File: config.mk
export PLATFORM = ihp-sg13g2
export DESIGN_NAME = round_controller_flat
export DESIGN_NICKNAME = d
export VERILOG_FILES = /design/src/rtl/round_controller_pkg.sv /design/src/rtl/round_controller_if.sv /design/src/rtl/round_controller_tick_gen.sv /design/src/rtl/round_controller.sv /design/src/flat_wrapper.sv
export SDC_FILE = /design/constraint.sdc
export NUM_CORES = 1
export LEC_CHECK = 0
export BUFFER_PORTS_ARGS = -buffer_cell sg13g2_buf_2
export CAP_MARGIN = 5
export CORE_MARGIN = 20
export CORE_UTILIZATION = 40
export DETAILED_ROUTE_END_ITERATION = 8
export SLEW_MARGIN = 20
export SYNTH_ARGS = -nofsm -noshare
export SYNTH_HDL_FRONTEND = slang
export SYNTH_SLANG_ARGS = --single-unit
File: constraint.sdc
create_clock -name clkt -period 3.4 [get_ports clkt]
set_input_delay 0.34 -clock clkt [delete_from_list [all_inputs] [get_ports clkt]]
set_output_delay 0.34 -clock clkt [all_outputs]
set_load 0.02 [all_outputs]
File: src/rtl/round_controller_pkg.sv
// Shared types and constants for the game-session round controller.
package round_controller_pkg;

  localparam int unsigned TEMPO_W    = 4;
  localparam int unsigned ROUND_W    = 2;
  localparam int unsigned HITS_W     = 3;
  localparam int unsigned ROUNDS_DEF = 4;

  localparam logic [TEMPO_W-1:0] TIME_LIMIT_DEF = 4'd9;

  typedef enum logic [2:0] {
    S_IDLE = 3'd0,
    S_LOAD = 3'd1,
    S_RUN  = 3'd2,
    S_NEXT = 3'd3,
    S_DONE = 3'd4
  } state_e;

  // Increment that sticks at the ceiling instead of wrapping.
  function automatic logic [HITS_W-1:0] sat_inc(input logic [HITS_W-1:0] v,
                                                input logic [HITS_W-1:0] ceil);
    return (v >= ceil) ? v : v + HITS_W'(1);
  endfunction

endpackage

File: src/rtl/round_controller_if.sv
// Player/counter-facing signal bundle of the round controller.
interface round_controller_if;
  import round_controller_pkg::*;

  logic               start;
  logic               answer;
  logic [TEMPO_W-1:0] tempo;
  logic               end_time;
  logic               cnt_R;
  logic               cnt_E;
  logic [ROUND_W-1:0] round;
  logic [HITS_W-1:0]  hits;
  logic               timeout;
  logic               done;

  modport master (
    output start, answer, tempo, end_time,
    input  cnt_R, cnt_E, round, hits, timeout, done
  );

  modport slave (
    input  start, answer, tempo, end_time,
    output cnt_R, cnt_E, round, hits, timeout, done
  );

endinterface

File: src/rtl/round_controller_tick_gen.sv
// Seconds prescaler: tick is high for one cycle every DIV clocks; clr holds it at zero.
module tick_gen #(
  parameter int unsigned DIV = 10
) (
  input  logic clkt,
  input  logic R,
  input  logic clr,
  output logic tick
);

  localparam int unsigned     CW   = (DIV > 1) ? $clog2(DIV) : 1;
  localparam logic [CW-1:0]   LAST = CW'(DIV - 1);

  logic [CW-1:0] cnt_q, cnt_d;

  assign tick = (cnt_q == LAST);

  always_comb begin
    cnt_d = cnt_q + CW'(1);
    if (clr || tick) cnt_d = '0;
  end

  always_ff @(posedge clkt or posedge R) begin
    if (R) cnt_q <= '0;
    else   cnt_q <= cnt_d;
  end

endmodule

File: src/rtl/round_controller.sv
// Session FSM: runs ROUNDS timed rounds against the seconds counter and tallies hits.
module round_controller
  import round_controller_pkg::*;
#(
  parameter int unsigned        CLK_HZ     = 50_000_000,
  parameter int unsigned        TICK_HZ    = 1,
  parameter int unsigned        ROUNDS     = ROUNDS_DEF,
  parameter logic [TEMPO_W-1:0] TIME_LIMIT = TIME_LIMIT_DEF
) (
  input  logic               clkt,
  input  logic               R,
  round_controller_if.slave  bus
);

  localparam int unsigned        DIV        = CLK_HZ / TICK_HZ;
  localparam logic [ROUND_W-1:0] LAST_ROUND = ROUND_W'(ROUNDS - 1);
  localparam logic [HITS_W-1:0]  MAX_HITS   = HITS_W'(ROUNDS);

  state_e             state_q, state_d;
  logic               start_q;
  logic               cnt_r_q, cnt_r_d;
  logic               cnt_e_q, cnt_e_d;
  logic [ROUND_W-1:0] round_q, round_d;
  logic [HITS_W-1:0]  hits_q, hits_d;
  logic               timeout_q, timeout_d;
  logic               done_q, done_d;

  logic start_rise_c, tick_c, to_c, presc_clr_c;

  assign start_rise_c = bus.start & ~start_q;
  assign presc_clr_c  = (state_q != S_RUN);
  assign to_c         = (tick_c & (bus.tempo == TIME_LIMIT)) | bus.end_time;

  tick_gen #(.DIV(DIV)) u_tick (
    .clkt (clkt),
    .R    (R),
    .clr  (presc_clr_c),
    .tick (tick_c)
  );

  // Next state and next register values; an answer beats a simultaneous timeout.
  always_comb begin
    state_d   = state_q;
    round_d   = round_q;
    hits_d    = hits_q;
    timeout_d = 1'b0;
    cnt_e_d   = 1'b0;

    case (state_q)
      S_IDLE: if (start_rise_c) state_d = S_LOAD;
      S_LOAD: begin
        round_d = '0;
        hits_d  = '0;
        state_d = S_RUN;
      end
      S_RUN: begin
        // Enable is withheld on the timeout tick so the counter never wraps.
        cnt_e_d = tick_c & ~to_c;
        if (bus.answer) begin
          hits_d  = sat_inc(hits_q, MAX_HITS);
          state_d = S_NEXT;
        end else if (to_c) begin
          timeout_d = 1'b1;
          state_d   = S_NEXT;
        end
      end
      S_NEXT: begin
        if (round_q == LAST_ROUND) begin
          state_d = S_DONE;
        end else begin
          round_d = round_q + ROUND_W'(1);
          state_d = S_RUN;
        end
      end
      S_DONE: if (start_rise_c) state_d = S_LOAD;
      default: state_d = S_IDLE;
    endcase

    cnt_r_d = (state_d != S_RUN);
    done_d  = (state_d == S_DONE);
  end

  always_ff @(posedge clkt or posedge R) begin
    if (R) begin
      state_q   <= S_IDLE;
      start_q   <= 1'b0;
      cnt_r_q   <= 1'b1;
      cnt_e_q   <= 1'b0;
      round_q   <= '0;
      hits_q    <= '0;
      timeout_q <= 1'b0;
      done_q    <= 1'b0;
    end else begin
      state_q   <= state_d;
      start_q   <= bus.start;
      cnt_r_q   <= cnt_r_d;
      cnt_e_q   <= cnt_e_d;
      round_q   <= round_d;
      hits_q    <= hits_d;
      timeout_q <= timeout_d;
      done_q    <= done_d;
    end
  end

  assign bus.cnt_R   = cnt_r_q;
  assign bus.cnt_E   = cnt_e_q;
  assign bus.round   = round_q;
  assign bus.hits    = hits_q;
  assign bus.timeout = timeout_q;
  assign bus.done    = done_q;

endmodule

File: src/flat_wrapper.sv
// flat-port wrapper written by rule: the top's interface ports become plain ports
module round_controller_flat import round_controller_pkg::*;
#(
  parameter int unsigned        CLK_HZ     = 50_000_000,
  parameter int unsigned        TICK_HZ    = 1,
  parameter int unsigned        ROUNDS     = ROUNDS_DEF,
  parameter logic [TEMPO_W-1:0] TIME_LIMIT = TIME_LIMIT_DEF
)
  (clkt, R, bus_start, bus_answer, bus_tempo, bus_end_time, bus_cnt_R, bus_cnt_E, bus_round, bus_hits, bus_timeout, bus_done);
  round_controller_if bus_i ();
  input  logic clkt;
  input  logic R;
  input wire logic [$bits(bus_i.start)-1:0] bus_start;
  input wire logic [$bits(bus_i.answer)-1:0] bus_answer;
  input wire logic [$bits(bus_i.tempo)-1:0] bus_tempo;
  input wire logic [$bits(bus_i.end_time)-1:0] bus_end_time;
  output wire logic [$bits(bus_i.cnt_R)-1:0] bus_cnt_R;
  output wire logic [$bits(bus_i.cnt_E)-1:0] bus_cnt_E;
  output wire logic [$bits(bus_i.round)-1:0] bus_round;
  output wire logic [$bits(bus_i.hits)-1:0] bus_hits;
  output wire logic [$bits(bus_i.timeout)-1:0] bus_timeout;
  output wire logic [$bits(bus_i.done)-1:0] bus_done;
  assign bus_i.start = bus_start;
  assign bus_i.answer = bus_answer;
  assign bus_i.tempo = bus_tempo;
  assign bus_i.end_time = bus_end_time;
  assign bus_cnt_R = bus_i.cnt_R;
  assign bus_cnt_E = bus_i.cnt_E;
  assign bus_round = bus_i.round;
  assign bus_hits = bus_i.hits;
  assign bus_timeout = bus_i.timeout;
  assign bus_done = bus_i.done;
  round_controller #(.CLK_HZ(CLK_HZ), .TICK_HZ(TICK_HZ), .ROUNDS(ROUNDS), .TIME_LIMIT(TIME_LIMIT)) u_core (.clkt(clkt), .R(R), .bus(bus_i));
endmodule
File: ihp-sg13g2_excerpts/config.mk
# From ihp-sg13g2/config.mk (excerpt)
# A value set with ?= is a default, which the design's own settings replace.
export DONT_USE_CELLS += \
sg13g2_lgcp_1 \
sg13g2_sighold \
sg13g2_slgcp_1 \
sg13g2_dfrbp_2
export IO_PLACER_V ?= Metal2
export IO_PLACER_H ?= Metal3
export MIN_ROUTING_LAYER    ?= Metal2
export MAX_ROUTING_LAYER    ?= Metal5
File: ihp-sg13g2_excerpts/tech.lef
# From ihp-sg13g2/lef/sg13g2_tech.lef (excerpt)
LAYER Metal1
  TYPE ROUTING ;
  DIRECTION HORIZONTAL ;
  PITCH 0.42 ;
  WIDTH 0.16 ;
END Metal1
LAYER Metal2
  TYPE ROUTING ;
  DIRECTION VERTICAL ;
  PITCH 0.48 ;
  WIDTH 0.20 ;
END Metal2
LAYER Metal3
  TYPE ROUTING ;
  DIRECTION HORIZONTAL ;
  PITCH 0.42 ;
  WIDTH 0.20 ;
END Metal3
LAYER Metal4
  TYPE ROUTING ;
  DIRECTION VERTICAL ;
  PITCH 0.48 ;
  WIDTH 0.20 ;
END Metal4
LAYER Metal5
  TYPE ROUTING ;
  DIRECTION HORIZONTAL ;
  PITCH 0.42 ;
  WIDTH 0.20 ;
END Metal5
# From ihp-sg13g2/lef/sg13g2_stdcell.lef (excerpt)
SITE CoreSite
  CLASS CORE ;
  SIZE 0.48 BY 3.78 ;
END CoreSite
File: ihp-sg13g2_excerpts/setRC.tcl
# From ihp-sg13g2/setRC.tcl (excerpt)
# kohm/um and pF/um, for estimates until the routed wires are extracted.
set_layer_rc -layer Metal2 -resistance 2.53519E-03 -capacitance 1.69121E-04
set_layer_rc -layer Metal3 -resistance 1.54329E-03 -capacitance 1.82832E-04
set_layer_rc -layer Metal4 -resistance 6.31424E-04 -capacitance 1.66454E-04
set_layer_rc -layer Metal5 -resistance 6.84051E-04 -capacitance 8.57431E-05
set_wire_rc -signal -resistance 2.07259E-03 -capacitance 1.73072E-04
set_wire_rc -clock -resistance 2.48603E-03 -capacitance 1.44812E-04
File: ihp-sg13g2_excerpts/cells.lib
/* An excerpt, not the whole library; the values are those that the flow read. It holds, for a
   selection of cell families, the type with the most instances after synthesis (run 1). It also
   covers part of the worst setup path after synthesis (run 1). Some of that path's arcs have their
   delay table, in full. Where several tables fit an arc's edges, the slowest sets its delay; tables
   that set no delay on this path are left out. Further tables are examples, with their first few
   index points only. Other cells, attributes and tables are omitted. */
/* ihp-sg13g2/lib/sg13g2_stdcell_typ_1p20V_25C.lib */
library (sg13g2_stdcell_typ_1p20V_25C) {
  delay_model : table_lookup;
  capacitive_load_unit (1,pf);
  leakage_power_unit : "1pW";
  time_unit : "1ns";
  voltage_unit : "1V";
  input_threshold_pct_fall : 50;
  input_threshold_pct_rise : 50;
  nom_temperature : 25;
  nom_voltage : 1.2;
  output_threshold_pct_fall : 50;
  output_threshold_pct_rise : 50;
  slew_lower_threshold_pct_fall : 20;
  slew_lower_threshold_pct_rise : 20;
  slew_upper_threshold_pct_fall : 80;
  slew_upper_threshold_pct_rise : 80;
  operating_conditions (sg13g2_stdcell_typ_1p20V_25C) {
    process : 1;
    temperature : 25;
    voltage : 1.2;
  }
  lu_table_template (TIMING_DELAY_7x7ds1) {
    variable_1 : input_net_transition;
    variable_2 : total_output_net_capacitance;
  }
  power_lut_template (passive_POWER_7x1ds1) {
    variable_1 : input_transition_time;
  }
  cell (sg13g2_a221oi_1) {
    area : 14.5152;
    pin (Y) {
      direction : "output";
      function : "!((A1*A2)+(B1*B2)+C1)";
      timing () {
        related_pin : "B2";
        timing_sense : negative_unate;
        timing_type : combinational;
        when : "(A1 * !A2 * B1 * !C1)";
        cell_rise (TIMING_DELAY_7x7ds1) {
          index_1 ("0.0186, 0.0966, 0.174, 0.3294, 0.6408, 1.263, 2.5074");
          index_2 ("0.001, 0.0234, 0.039, 0.0648, 0.108, 0.18, 0.3");
          values ( \
            "0.107336, 0.3069, 0.444153, 0.670791, 1.05023, 1.68157, 2.73412", \
            "0.136267, 0.33759, 0.475176, 0.70241, 1.08132, 1.71433, 2.76564", \
            "0.157489, 0.364341, 0.502094, 0.729024, 1.10886, 1.74051, 2.79396", \
            "0.190059, 0.415989, 0.55627, 0.784059, 1.16386, 1.79589, 2.8489", \
            "0.23475, 0.5061, 0.657984, 0.894278, 1.27707, 1.90975, 2.9628", \
            "0.292029, 0.639331, 0.81966, 1.08393, 1.48967, 2.13348, 3.18669", \
            "0.375875, 0.83052, 1.06028, 1.38107, 1.84952, 2.54799, 3.6347" \
          );
        }
      }
    }
    pin (A1) {
      direction : "input";
      capacitance : 0.00296655;
      rise_capacitance : 0.00294125;
      fall_capacitance : 0.00299185;
    }
    pin (A2) {
      direction : "input";
      capacitance : 0.00300247;
      rise_capacitance : 0.00305076;
      fall_capacitance : 0.00295419;
    }
    pin (B1) {
      direction : "input";
      capacitance : 0.00292453;
      rise_capacitance : 0.00291621;
      fall_capacitance : 0.00293285;
    }
    pin (B2) {
      direction : "input";
      capacitance : 0.00302059;
      rise_capacitance : 0.00308525;
      fall_capacitance : 0.00295594;
    }
    pin (C1) {
      direction : "input";
      capacitance : 0.0028559;
      rise_capacitance : 0.00293337;
      fall_capacitance : 0.00277843;
    }
  }
  cell (sg13g2_dfrbpq_1) {
    area : 48.9888;
    cell_leakage_power : 510.516;
    pin (Q) {
      direction : "output";
      function : "IQ";
    }
    pin (CLK) {
      direction : "input";
      capacitance : 0.00276968;
      rise_capacitance : 0.00296935;
      fall_capacitance : 0.00253673;
      internal_power () {
        rise_power (passive_POWER_7x1ds1) {
          index_1 ("0.0186, 0.0966");
          values ( \
            "0.0110468, 0.0106605" \
          );
        }
      }
    }
    pin (D) {
      direction : "input";
      capacitance : 0.00141962;
      rise_capacitance : 0.00140953;
      fall_capacitance : 0.00142972;
    }
    pin (RESET_B) {
      direction : "input";
      capacitance : 0.00508666;
      rise_capacitance : 0.00509659;
      fall_capacitance : 0.00507838;
    }
    ff (IQ,IQN) {
      clear : "RESET_B'";
      clocked_on : "CLK";
      next_state : "D";
    }
  }
  cell (sg13g2_inv_1) {
    area : 5.4432;
    cell_leakage_power : 63.0032;
    pin (Y) {
      direction : "output";
      function : "!(A)";
    }
    pin (A) {
      direction : "input";
      capacitance : 0.00286745;
      rise_capacitance : 0.0029192;
      fall_capacitance : 0.00281571;
    }
  }
  cell (sg13g2_nand4_1) {
    area : 10.8864;
    pin (Y) {
      direction : "output";
      function : "!(A*B*C*D)";
      timing () {
        related_pin : "D";
        timing_sense : negative_unate;
        timing_type : combinational;
        cell_fall (TIMING_DELAY_7x7ds1) {
          index_1 ("0.0186, 0.0966, 0.174, 0.3294, 0.6408, 1.263, 2.5074");
          index_2 ("0.001, 0.0234, 0.039, 0.0648, 0.108, 0.18, 0.3");
          values ( \
            "0.0829563, 0.26089, 0.383439, 0.585524, 0.924268, 1.4886, 2.429", \
            "0.108794, 0.289985, 0.412895, 0.615797, 0.954387, 1.51909, 2.45905", \
            "0.1265, 0.313436, 0.436884, 0.639755, 0.978807, 1.54337, 2.48389", \
            "0.15249, 0.354015, 0.480567, 0.684932, 1.02435, 1.58912, 2.53059", \
            "0.187634, 0.422377, 0.557601, 0.77073, 1.11463, 1.68012, 2.62139", \
            "0.228723, 0.531543, 0.685669, 0.918641, 1.28188, 1.86062, 2.80524", \
            "0.284925, 0.693449, 0.885356, 1.15815, 1.56272, 2.18255, 3.1595" \
          );
        }
      }
    }
    pin (A) {
      direction : "input";
      capacitance : 0.00287103;
      rise_capacitance : 0.00290247;
      fall_capacitance : 0.00283958;
    }
    pin (B) {
      direction : "input";
      capacitance : 0.00301034;
      rise_capacitance : 0.00310698;
      fall_capacitance : 0.00291369;
    }
    pin (C) {
      direction : "input";
      capacitance : 0.00302907;
      rise_capacitance : 0.00313842;
      fall_capacitance : 0.00291972;
    }
    pin (D) {
      direction : "input";
      capacitance : 0.00299934;
      rise_capacitance : 0.00312127;
      fall_capacitance : 0.00287742;
    }
  }
  cell (sg13g2_nor3_1) {
    area : 9.072;
    cell_leakage_power : 95.0841;
    pin (Y) {
      direction : "output";
      function : "!(A+B+C)";
    }
    pin (A) {
      direction : "input";
      capacitance : 0.00301098;
      rise_capacitance : 0.00297013;
      fall_capacitance : 0.00305182;
    }
    pin (B) {
      direction : "input";
      capacitance : 0.00302226;
      rise_capacitance : 0.00301265;
      fall_capacitance : 0.00303188;
    }
    pin (C) {
      direction : "input";
      capacitance : 0.00289876;
      rise_capacitance : 0.00297618;
      fall_capacitance : 0.00282134;
    }
  }
  cell (sg13g2_or4_1) {
    area : 14.5152;
    pin (X) {
      direction : "output";
      function : "(A+B+C+D)";
      timing () {
        related_pin : "C";
        timing_sense : positive_unate;
        timing_type : combinational;
        cell_fall (TIMING_DELAY_7x7ds1) {
          index_1 ("0.0186, 0.0966, 0.174, 0.3294, 0.6408, 1.263, 2.5074");
          index_2 ("0.001, 0.0234, 0.039, 0.0648, 0.108, 0.18, 0.3");
          values ( \
            "0.166238, 0.252877, 0.294672, 0.356589, 0.454799, 0.615515, 0.882243", \
            "0.191865, 0.279143, 0.320768, 0.382448, 0.481033, 0.642073, 0.908289", \
            "0.213231, 0.301363, 0.343039, 0.405562, 0.50387, 0.664672, 0.931329", \
            "0.247228, 0.338341, 0.380683, 0.443769, 0.542969, 0.704174, 0.971078", \
            "0.297217, 0.393971, 0.437515, 0.501449, 0.600507, 0.762731, 1.03029", \
            "0.365647, 0.474943, 0.520786, 0.586176, 0.686071, 0.84759, 1.11574", \
            "0.463388, 0.592386, 0.643482, 0.712625, 0.816076, 0.978397, 1.24595" \
          );
        }
      }
    }
    pin (A) {
      direction : "input";
      capacitance : 0.00258785;
      rise_capacitance : 0.00260102;
      fall_capacitance : 0.00257468;
    }
    pin (B) {
      direction : "input";
      capacitance : 0.00249715;
      rise_capacitance : 0.00253225;
      fall_capacitance : 0.00246206;
    }
    pin (C) {
      direction : "input";
      capacitance : 0.00246439;
      rise_capacitance : 0.00251537;
      fall_capacitance : 0.00241342;
    }
    pin (D) {
      direction : "input";
      capacitance : 0.00238229;
      rise_capacitance : 0.00248657;
      fall_capacitance : 0.00227801;
    }
  }
}
# Use of the excerpt's cells after synthesis (run 1)
synth_cells_by_type:
  columns: ["cell_type", "n", "area_um2"]
  rows:
  - ["dfrbpq_1", 38, 1861.6]
  - ["nor3_1", 17, 154.2]
  - ["inv_1", 15, 81.6]
  - ["nand4_1", 14, 152.4]
  - ["a221oi_1", 12, 174.2]
  - ["or4_1", 3, 43.5]
  - ["types not in the excerpt (24)", 119, 1297.3]
  - ["all cells", 218, 3764.9]

# Slew, load and delay along the worst setup path after synthesis (run 1)
# No wires, ideal clock.
synth_path_start:
  path_kind: "register -> register"
  launch_clock_arrival_ns: 0.0000
synth_arcs:
  columns: ["cell_type", "pins", "edges", "input_transition_ns", "load_pF", "cell_delay_ns"]
  rows:
  - ["dfrbpq_1", "CLK to Q", "rise to rise", 0.0000, 0.0225, 0.2098]
  - ["and4_1", "C to X", "rise to rise", 0.0996, 0.0114, 0.2035]
  - ["nand4_1", "D to Y", "rise to fall", 0.0712, 0.0036, 0.1208]
  - ["buf_4", "A to X", "fall to fall", 0.0870, 0.0256, 0.1125]
  - ["or4_1", "C to X", "fall to fall", 0.0362, 0.0030, 0.1796]
  - ["a221oi_1", "B2 to Y", "fall to rise", 0.0424, 0.0014, 0.1198]
synth_path_end:
  arrival_ns: 0.9460
  required_ns: 3.2619
  path_slack_ns: 2.3159

==> flow_summary_export.csv, run 1 <==
group,metric,value,unit
clocking,h-tree-depth,3,
setup_path,cp-start-kind,"flip-flop",
pwr,combPwrFrac,18.8,%
timing,hold_viol_final,0,
clocking,cts_buffers,9,
clocking,cts_buffer_depth,2,
floorplan,io_pins,18,
floorplan,dieArea,18800,um^2
setup_path,required,3490,ps
timing,maxSlewViolCount,0,
setup_path,worstPathCellList,"and4_1, nand4_1, buf_1, buf_1, or3_1, a221oi_1",
clocking,cts_setup_buffers,0,
setup_path,path_buf_inv,2,
synth,synth_top_area_cell,"dfrbpq_1",
synth,synth_cell_type_count,30,
timing,finalSetupViolations,0,
job,cap_violations,0,
finish,syn_to_final_growth,7.57,%
timing,worst_slew_pin_slew,408,ps
clocking,root_buffer,"buf_4",
clocking,cts_hold_buf,0,
setup_path,cp_max_fo,8,
clocking,cts.sinks,38,
drt,wl,6.22,mm
global_route,gr-usage-all-layers,4.71,%
global_route,top_usage_layer,"Metal2",
global_route,grt_pass1_wl,10.1,mm
setup_path,worst-setup-path-type,"reg -> reg",
clocking,cts_tree,"done",
placed_design,gp_congestion,0.480,
finish,fin_nets,260,
synth,syn_area,3760,um^2
synth,seq_area_frac_synth,49.4,%
global_route,grtUsagemetal2,12.1,%
finish,utilization,46.3,%
finish,layout-drive-gt1-share,11.6,%
pwr,p_clk_share,17.5,%
setup_path,timing.critical_path.mode_cell,"buf_1",
timing,grt_setup_unrepaired,"false",
floorplan,die_h,137,um
setup_path,slowest_stage,"nand4_1",
drt,postRouteAntennaNets,0,
timing,fmaxAchievable,608,MHz
placed_design,hpwlAfterDp,4.69,mm
synth,ys_warn_count,1,
synth,synth_nets,227,
clocking,cts_resized,0,
pwr,worst_ir_drop_vdd,0.00314,V
run_status,status,"finished clean",
timing,fin_ws,1760,ps
synth,syn_avg_cell_area,17.3,um^2
finish,antennaDiodeCount,0,
global_route,antenna_found_initial,0,
global_route,overflow,0,
setup_path,crit_arrival,1730,ps
setup_path,crit_family,"simple AND/OR/NAND/NOR gates",
timing,tns,0,ps
synth,synth_cells,218,
clocking,cts.reportedPaths.clkPinSlew,40,ps
placed_design,dp_slack,1780,ps
pwr,seqPwrFrac,63.7,%
pwr,switching_share,23.5,%
pwr,leakagePower,311,nW
synth,synth_top_area_share,49.4,%
timing,fin_skew,6.16,ps
hold_path,min_path_type,"in -> reg",
clocking,insertion_delay,230,ps
floorplan,tap_cells,0,
finish,layout_commonest_cell,"dfrbpq_1",
timing,max_slew_margin,83.7,%
timing,min_period_over_period,48.3,%
floorplan,coreArea,8750,um^2
finish,fin_cells,251,
floorplan,num_rows,24,
synth,synth.area.top_cells,"dfrbpq_1 49%, a221oi_1 4.6%, nor3_1 4.1%",
drt,viasPerCell,6.79,
drt,vias,1705,
timing,hold_ws,209,ps
finish,final_cell_mix,"38 x dfrbpq_1, 18 x buf_1, 17 x nor3_1, 17 x inv_1, 17 x buf_2",
drt,wl_per_cell,24.8,um
timing,drv_fanout,0,
pwr,p_switching,0.268,mW
setup_path,max_stage_delay,380,ps
floorplan,fp.dieW,137,um
drt,drt-initial-drc-count,132,
global_route,grt_max_degree,9,
placed_design,portBuffers,17,
synth,synth-main-ff-cell,"dfrbpq_1",
global_route,use_metal3,7.34,%
timing,min_period,1640,ps
floorplan,initial_core_util,43.0,%
global_route,use_metal4,0,%
synth,ys_seq_elements,38,
placed_design,dp_cells,240,
global_route,first_global_vias,1716,
setup_path,critPathCaptureType,"flip-flop",
drt,remaining_drc_errors,0,
drt,dr.pass1.iters,4,
pwr,power.density,283,nW/um^2
pwr,intPower,0.876,mW
[synth_stat cells (all sizes together) (7+ instances only)]
library cell  instances
dfrbpq               38
nor3                 18
inv                  15
nand4                14
o21ai                14
buf                  13
a221oi               12
nand3                10
nor2                 10
nand2                 9
and2                  7
and3                  7
and4                  7
xor2                  7
[metrics by stage]
| stage | instance area, um^2 | total power [mW] |
|---|---|---|
| final | 4050 | 1.14 |
| after global routing | 4050 | 1.20 |
| after CTS | 4050 | 1.16 |
| after detailed placement | 3910 | 0.954 |
| after global placement | 3910 | 0.949 |
| after floorplan | 3760 | 0.874 |
[kinds of logic (layout without fill, tap and decap cells)]
group                  after synthesis  in the layout  synth area share (%)
multiplexers                         2              2                 0.964
buffers and inverters               28             61                  5.93
XOR/XNOR                            13             13                  5.01
flip-flops                          38             38                  49.4
AO/OA/AOI/OAI                       33             33                  9.98
AND/OR/NAND/NOR                    104            104                  28.7
[worst reg2reg max path, stage delays in order, from the launching register on]
cell	delay, ps
dfrbpq_1	250
and4_1	230
nand4_1	380
buf_1	210
buf_1	150
or3_1	160
a221oi_1	120
[sequential cells by signal (all words and copies together), names as in the netlist]
signal	flops
u_core.bus.cnt_E	1
u_core.u_tick.cnt_q	26
u_core.bus.timeout	1
u_core.bus.round	2
u_core.bus.done	1
u_core.bus.cnt_R	1
u_core.state_q	2
u_core.start_q	1
u_core.bus.hits	3
[layer usage]
layer / share of wire, % / wire length [um]
Metal5: 0 / 0
Metal2: 55 / 3410
Metal3: 43 / 2670
Metal4: 2.2 / 138
[final timing paths]
path / from / cells after the start / to / slack [ps]
min: bus_start / 1 / u_core.start_q / 210
max in group asynchronous: R / 6 / u_core.state_q[0] / 2160
max: u_core.u_tick.cnt_q[7] / 6 / u_core.u_tick.cnt_q[18] / 1760
min reg2reg: u_core.bus.round[1] / 2 / u_core.bus.round[1] / 310
min in group asynchronous: R / 2 / u_core.u_tick.cnt_q[1] / 410
max reg2reg: u_core.u_tick.cnt_q[7] / 6 / u_core.u_tick.cnt_q[18] / 1760
[cell type report]
cell class / instances / area [um^2]
Fill cell: 510 / 4700
Sequential cell: 38 / 1860
Multi-Input combinational cell: 152 / 1680
Timing Repair Buffer: 35 / 285
Clock buffer: 9 / 131
Inverter: 15 / 81.6
Clock inverter: 2 / 10.9
[power by group through the flow]
stage	Combinational (mW)	Clock [mW]	Sequential, mW
floorplan	0.130	0	0.744
global placement	0.216	0	0.733
detailed placement	0.218	0	0.736
CTS	0.220	0.207	0.728
global route	0.239	0.225	0.733
finish	0.215	0.201	0.728
Power figures use the tool's default switching activity.
==> inputs of run 2 (changes only) <==
- clock period: 3.4 -> 1.45 ns (I/O delays scaled with it)
==> run 2 against run 1 <==
Compared with the run above: sequential power up 130%; non-clock buffer count grew 7; sequential share of layout area shrank 0.75 points; highest routed layer unchanged.
==> flow_summary_export.csv, run 2 (same netlist as run 1, synthesis figures left out) <==
group,metric,value,unit
run_status,status,"finished clean",
timing,hold_viol_final,0,
finish,largest_reg_flops,26,
finish,layout-drive-gt1-share,12.8,%
timing,hold_ws,115,ps
floorplan,initial_core_util,43.0,%
setup_path,worst-setup-path-type,"reg -> reg",
pwr,leakagePower,305,nW
finish,layout_commonest_cell,"dfrbpq_1",
global_route,grt_pass1_wl,10.2,mm
drt,wl,6.27,mm
drt,dr.pass1.iters,4,
drt,remaining_drc_errors,0,
drt,wl_per_cell,24.3,um
clocking,root_buffer,"buf_4",
global_route,overflow,0,
setup_path,crit_arrival,1410,ps
setup_path,critPathCaptureType,"flip-flop",
setup_path,slowest_stage,"dfrbpq_1",
hold_path,min_path_type,"in -> reg",
setup_path,required,1550,ps
clocking,cts_buffer_depth,2,
job,cap_violations,0,
timing,max_slew_margin,90.3,%
setup_path,max_stage_delay,250,ps
clocking,cts.sinks,38,
global_route,gr-usage-all-layers,4.88,%
drt,postRouteAntennaNets,0,
setup_path,cp_max_fo,8,
finish,top_register,"u_core.u_tick.cnt_q",
floorplan,fp.dieW,137,um
clocking,cts_tree,"done",
timing,fin_skew,6.99,ps
finish,syn_to_final_growth,9.35,%
clocking,h-tree-depth,3,
drt,vias,1639,
floorplan,num_rows,24,
clocking,cts.reportedPaths.clkPinSlew,40,ps
timing,fmaxAchievable,763,MHz
timing,finalSetupViolations,0,
timing,drv_fanout,0,
floorplan,dieArea,18800,um^2
placed_design,hpwlAfterDp,4.75,mm
timing,grt_setup_unrepaired,"false",
timing,worst_slew_pin_slew,244,ps
timing,maxSlewViolCount,0,
floorplan,io_pins,18,
floorplan,die_h,137,um
setup_path,cp-start-kind,"flip-flop",
placed_design,gp_congestion,0.480,
timing,min_period,1310,ps
timing,tns,0,ps
pwr,power.density,653,nW/um^2
drt,drt-initial-drc-count,142,
placed_design,portBuffers,17,
finish,final_cell_mix,"38 x dfrbpq_1, 21 x buf_2, 20 x buf_1, 17 x nor3_1, 17 x inv_1",
timing,min_period_over_period,90.4,%
drt,viasPerCell,6.35,
floorplan,tap_cells,0,
global_route,first_global_vias,1692,
placed_design,dp_slack,107,ps
timing,fin_ws,140,ps
clocking,cts_buffers,9,
finish,antennaDiodeCount,0,
floorplan,coreArea,8750,um^2
finish,fin_nets,267,
global_route,grt_max_degree,9,
pwr,worst_ir_drop_vdd,0.00406,V
global_route,antenna_found_initial,0,
clocking,insertion_delay,230,ps
setup_path,worstPathCellList,"and4_1, nand4_1, buf_2, buf_1, or3_1, a221oi_1",
[run 2: changes by cell type in the layout (fill, tap and decap cells not counted)]
cell,delta
dlygate4sd3_1,+1
buf_1,+2
buf_2,+4
[run 2: per-stage QoR]
step / area [um^2] / power, mW / util, % / cells
CTS: 4120 / 2.72 / 47.0 / 258
global placement: 3960 / 2.23 / 45.2 / 246
detailed placement: 3960 / 2.24 / 45.2 / 246
global route: 4120 / 2.82 / 47.0 / 258
floorplan: 3760 / 2.05 / - / 218
finish: 4120 / 2.69 / 47.0 / 258
[run 2: final cells by class]
cell class	count	area [um^2]
repair buffers	42	352
flip-flops and latches	38	1860
fillers	519	4640
multi-input cells	152	1680
clock buffers	9	131
clock inverters	2	10.9
inverters	15	81.6
[run 2: worst paths after layout]
path / startpoint / to / slack, ps / cells after the start
max: u_core.u_tick.cnt_q[7] / u_core.u_tick.cnt_q[23] / 140 / 6
min: bus_end_time / u_core.bus.cnt_E / 120 / 3
max reg2reg: u_core.u_tick.cnt_q[7] / u_core.u_tick.cnt_q[23] / 140 / 6
min reg2reg: u_core.bus.round[1] / u_core.bus.round[1] / 310 / 2
max in group asynchronous: R / u_core.u_tick.cnt_q[12] / 850 / 4
min in group asynchronous: R / u_core.bus.hits[2] / 250 / 2
[run 2: what timing repair did]
item,4_1_cts,5_1_grt
endpoints found under the hold margin,1,0
setup endpoints to repair,0,2
gates resized for setup,0,1
hold buffers,1,0
setup buffers,0,0
[run 2: power by group]
| part | internal [mW] | switching [mW] | total (mW) |
|---|---|---|---|
| registers | 1.62 | 0.0837 | 1.70 |
| logic | 0.205 | 0.308 | 0.513 |
| clock network | 0.231 | 0.240 | 0.472 |
[run 2: routing by layer]
| layer | track usage [%] | vias to the layer above | wire length [um] |
|---|---|---|---|
| Metal5 | 0 | - | 0 |
| Metal4 | 0.122 | 0 | 96 |
| Metal1 | - | 911 | - |
| Metal2 | 12.6 | 715 | 3530 |
| Metal3 | 7.44 | 13 | 2640 |
[run 2: worst max-delay path: cells and delay by family, from the launching register on]
kind | cells | cell delay, ps
compound gates | 1 | 120
simple gates | 3 | 510
buf+inv | 2 | 280
flops | 1 | 250
==> inputs of run 3 (changes only) <==
- CORE_MARGIN: 20 -> 25
==> run 3 against run 2 <==
Compared with the run above: die area rose by 15%; maximum frequency grew 1.3%; clock power hardly changed; design area increased by 1.2%; register-to-register slack better by 20 ps; wire length rose by 4.1%; largest cell class unchanged; hold slack better by 9.5 ps; highest routed layer unchanged; first-iteration DRC count down 13%; critical path type unchanged.
==> flow_summary_export.csv, run 3 (same netlist as run 1, synthesis figures left out) <==
group,metric,value,unit
hold_path,min_path_type,"in -> reg",
global_route,antenna_found_initial,0,
floorplan,io_pins,18,
placed_design,gp_congestion,0.476,
finish,fin_nets,272,
clocking,root_buffer,"buf_4",
timing,hold_viol_final,0,
timing,fin_skew,5.84,ps
finish,largest_reg_flops,26,
drt,vias,1738,
timing,fmaxAchievable,773,MHz
setup_path,critPathCaptureType,"flip-flop",
setup_path,required,1550,ps
placed_design,dp_cells,250,
job,cap_violations,0,
drt,viasPerCell,6.61,
setup_path,cp_max_fo,8,
pwr,switching_share,23.8,%
drt,remaining_drc_errors,0,
finish,layout-drive-gt1-share,12.9,%
clocking,cts.reportedPaths.clkPinSlew,40,ps
timing,min_period_over_period,89.2,%
clocking,cts.sinks,38,
drt,postRouteAntennaNets,0,
finish,syn_to_final_growth,10.7,%
timing,tns,0,ps
timing,worst_slew_pin_slew,351,ps
global_route,overflow,0,
drt,wl_per_cell,24.8,um
finish,fin_cells,263,
floorplan,coreArea,9120,um^2
pwr,p_total,2.70,mW
setup_path,worst-setup-path-type,"reg -> reg",
clocking,h-tree-depth,3,
pwr,combPwrFrac,19.4,%
pwr,power.density,649,nW/um^2
setup_path,max_stage_delay,310,ps
placed_design,hpwlAfterDp,4.91,mm
placed_design,portBuffers,17,
clocking,cts_tree,"done",
global_route,grt_pass1_wl,10.8,mm
setup_path,crit_arrival,1400,ps
setup_path,worstPathCellList,"and2_1, nand4_1, nor4_2, buf_2, nor3_1",
global_route,first_global_vias,1847,
pwr,worst_ir_drop_vdd,0.00515,V
pwr,seqPwrFrac,63.0,%
clocking,cts_buffer_depth,2,
floorplan,die_h,147,um
timing,grt_setup_unrepaired,"false",
clocking,cts_buffers,9,
timing,drv_fanout,0,
run_status,status,"finished clean",
setup_path,slowest_stage,"nor4_2",
timing,min_period,1290,ps
finish,final_cell_area,4170,um^2
floorplan,fp.dieW,147,um
timing,max_slew_margin,86.0,%
drt,wl_metal2,3.57,mm
global_route,grt_max_degree,9,
placed_design,placed_area,3990,um^2
clocking,insertion_delay,220,ps
finish,utilization,45.7,%
drt,metal4_length,132,um
finish,antennaDiodeCount,0,
drt,dr.pass1.iters,4,
floorplan,initial_core_util,41.3,%
drt,drt-initial-drc-count,124,
finish,top_register,"u_core.u_tick.cnt_q",
drt,routed.top_layer,"Metal4",
pwr,p_clk_share,17.5,%
timing,maxSlewViolCount,0,
pwr,p_switching,0.644,mW
finish,layout_commonest_cell,"dfrbpq_1",
global_route,gr-usage-all-layers,4.40,%
floorplan,tap_cells,0,
setup_path,cp-start-kind,"flip-flop",
timing,finalSetupViolations,0,
floorplan,num_rows,25,
pwr,intPower,2.06,mW
finish,final_cell_mix,"38 x dfrbpq_1, 24 x buf_1, 20 x buf_2, 17 x nor3_1, 17 x inv_1",
pwr,leakagePower,325,nW
floorplan,dieArea,21600,um^2
drt,wl,6.53,mm
drt,routed-wl-metal3,2.82,mm
==> run 3: worst paths after layout <==
| kind | start | endpoint | slack [ps] | cells past startpoint |
|---|---|---|---|---|
| setup / recovery | u_core.u_tick.cnt_q[14] | u_core.u_tick.cnt_q[14] | 160 | 5 |
| hold / removal | bus_end_time | u_core.bus.cnt_E | 120 | 3 |
| setup reg to reg | u_core.u_tick.cnt_q[14] | u_core.u_tick.cnt_q[14] | 160 | 5 |
| hold reg to reg | u_core.bus.round[1] | u_core.bus.round[1] | 320 | 2 |
| max in group asynchronous | R | u_core.u_tick.cnt_q[13] | 860 | 4 |
| min in group asynchronous | R | u_core.u_tick.cnt_q[8] | 240 | 2 |
==> run 3: layer usage <==
layer   global-route usage (%)  vias up
Metal3                    6.73       28
Metal5                       0        -
Metal1                       -      918
Metal2                    11.4      792
Metal4                       0        0
==> run 3: per-stage QoR <==
stage | worst slack (ps) | hold WS [ps]
2_1_floorplan | 366 | 177
3_3_place_gp | 140 | 244
3_5_place_dp | 55.5 | 248
4_1_cts | 39.3 | 8.01
5_1_grt | 37.3 | 123
6_report | 157 | 125
==> run 3: cell type report <==
cell class | count | area (um^2)
Inverter | 15 | 81.6
Clock inverter | 2 | 10.9
Clock buffer | 9 | 131
Timing Repair Buffer | 47 | 401
Multi-Input combinational cell | 152 | 1680
Fill cell | 550 | 4950
Sequential cell | 38 | 1860
==> run 3: power by group through the flow <==
stage               Combinational [mW]  Clock (mW)  Sequential [mW]
floorplan                        0.304           0             1.75
global placement                 0.518           0             1.72
detailed placement               0.534           0             1.72
CTS                              0.535       0.486             1.70
global route                     0.608       0.528             1.73
finish                           0.526       0.475             1.70
==> run 3: critical path, delay by kind of cell, from the launching register on <==
family                 cells  cell delay, ps
flip-flops                 1             240
AND/OR/NAND/NOR            4             720
buffers and inverters      1             210
==> run 3: what timing repair did <==
| item | in CTS | in global routing |
|---|---|---|
| endpoints found under the setup margin | 0 | 9 |
| setup buffers | 0 | 1 |
| hold endpoints to repair | 0 | 1 |
| hold buffers | 0 | 1 |
| resized for setup | 0 | 0 |
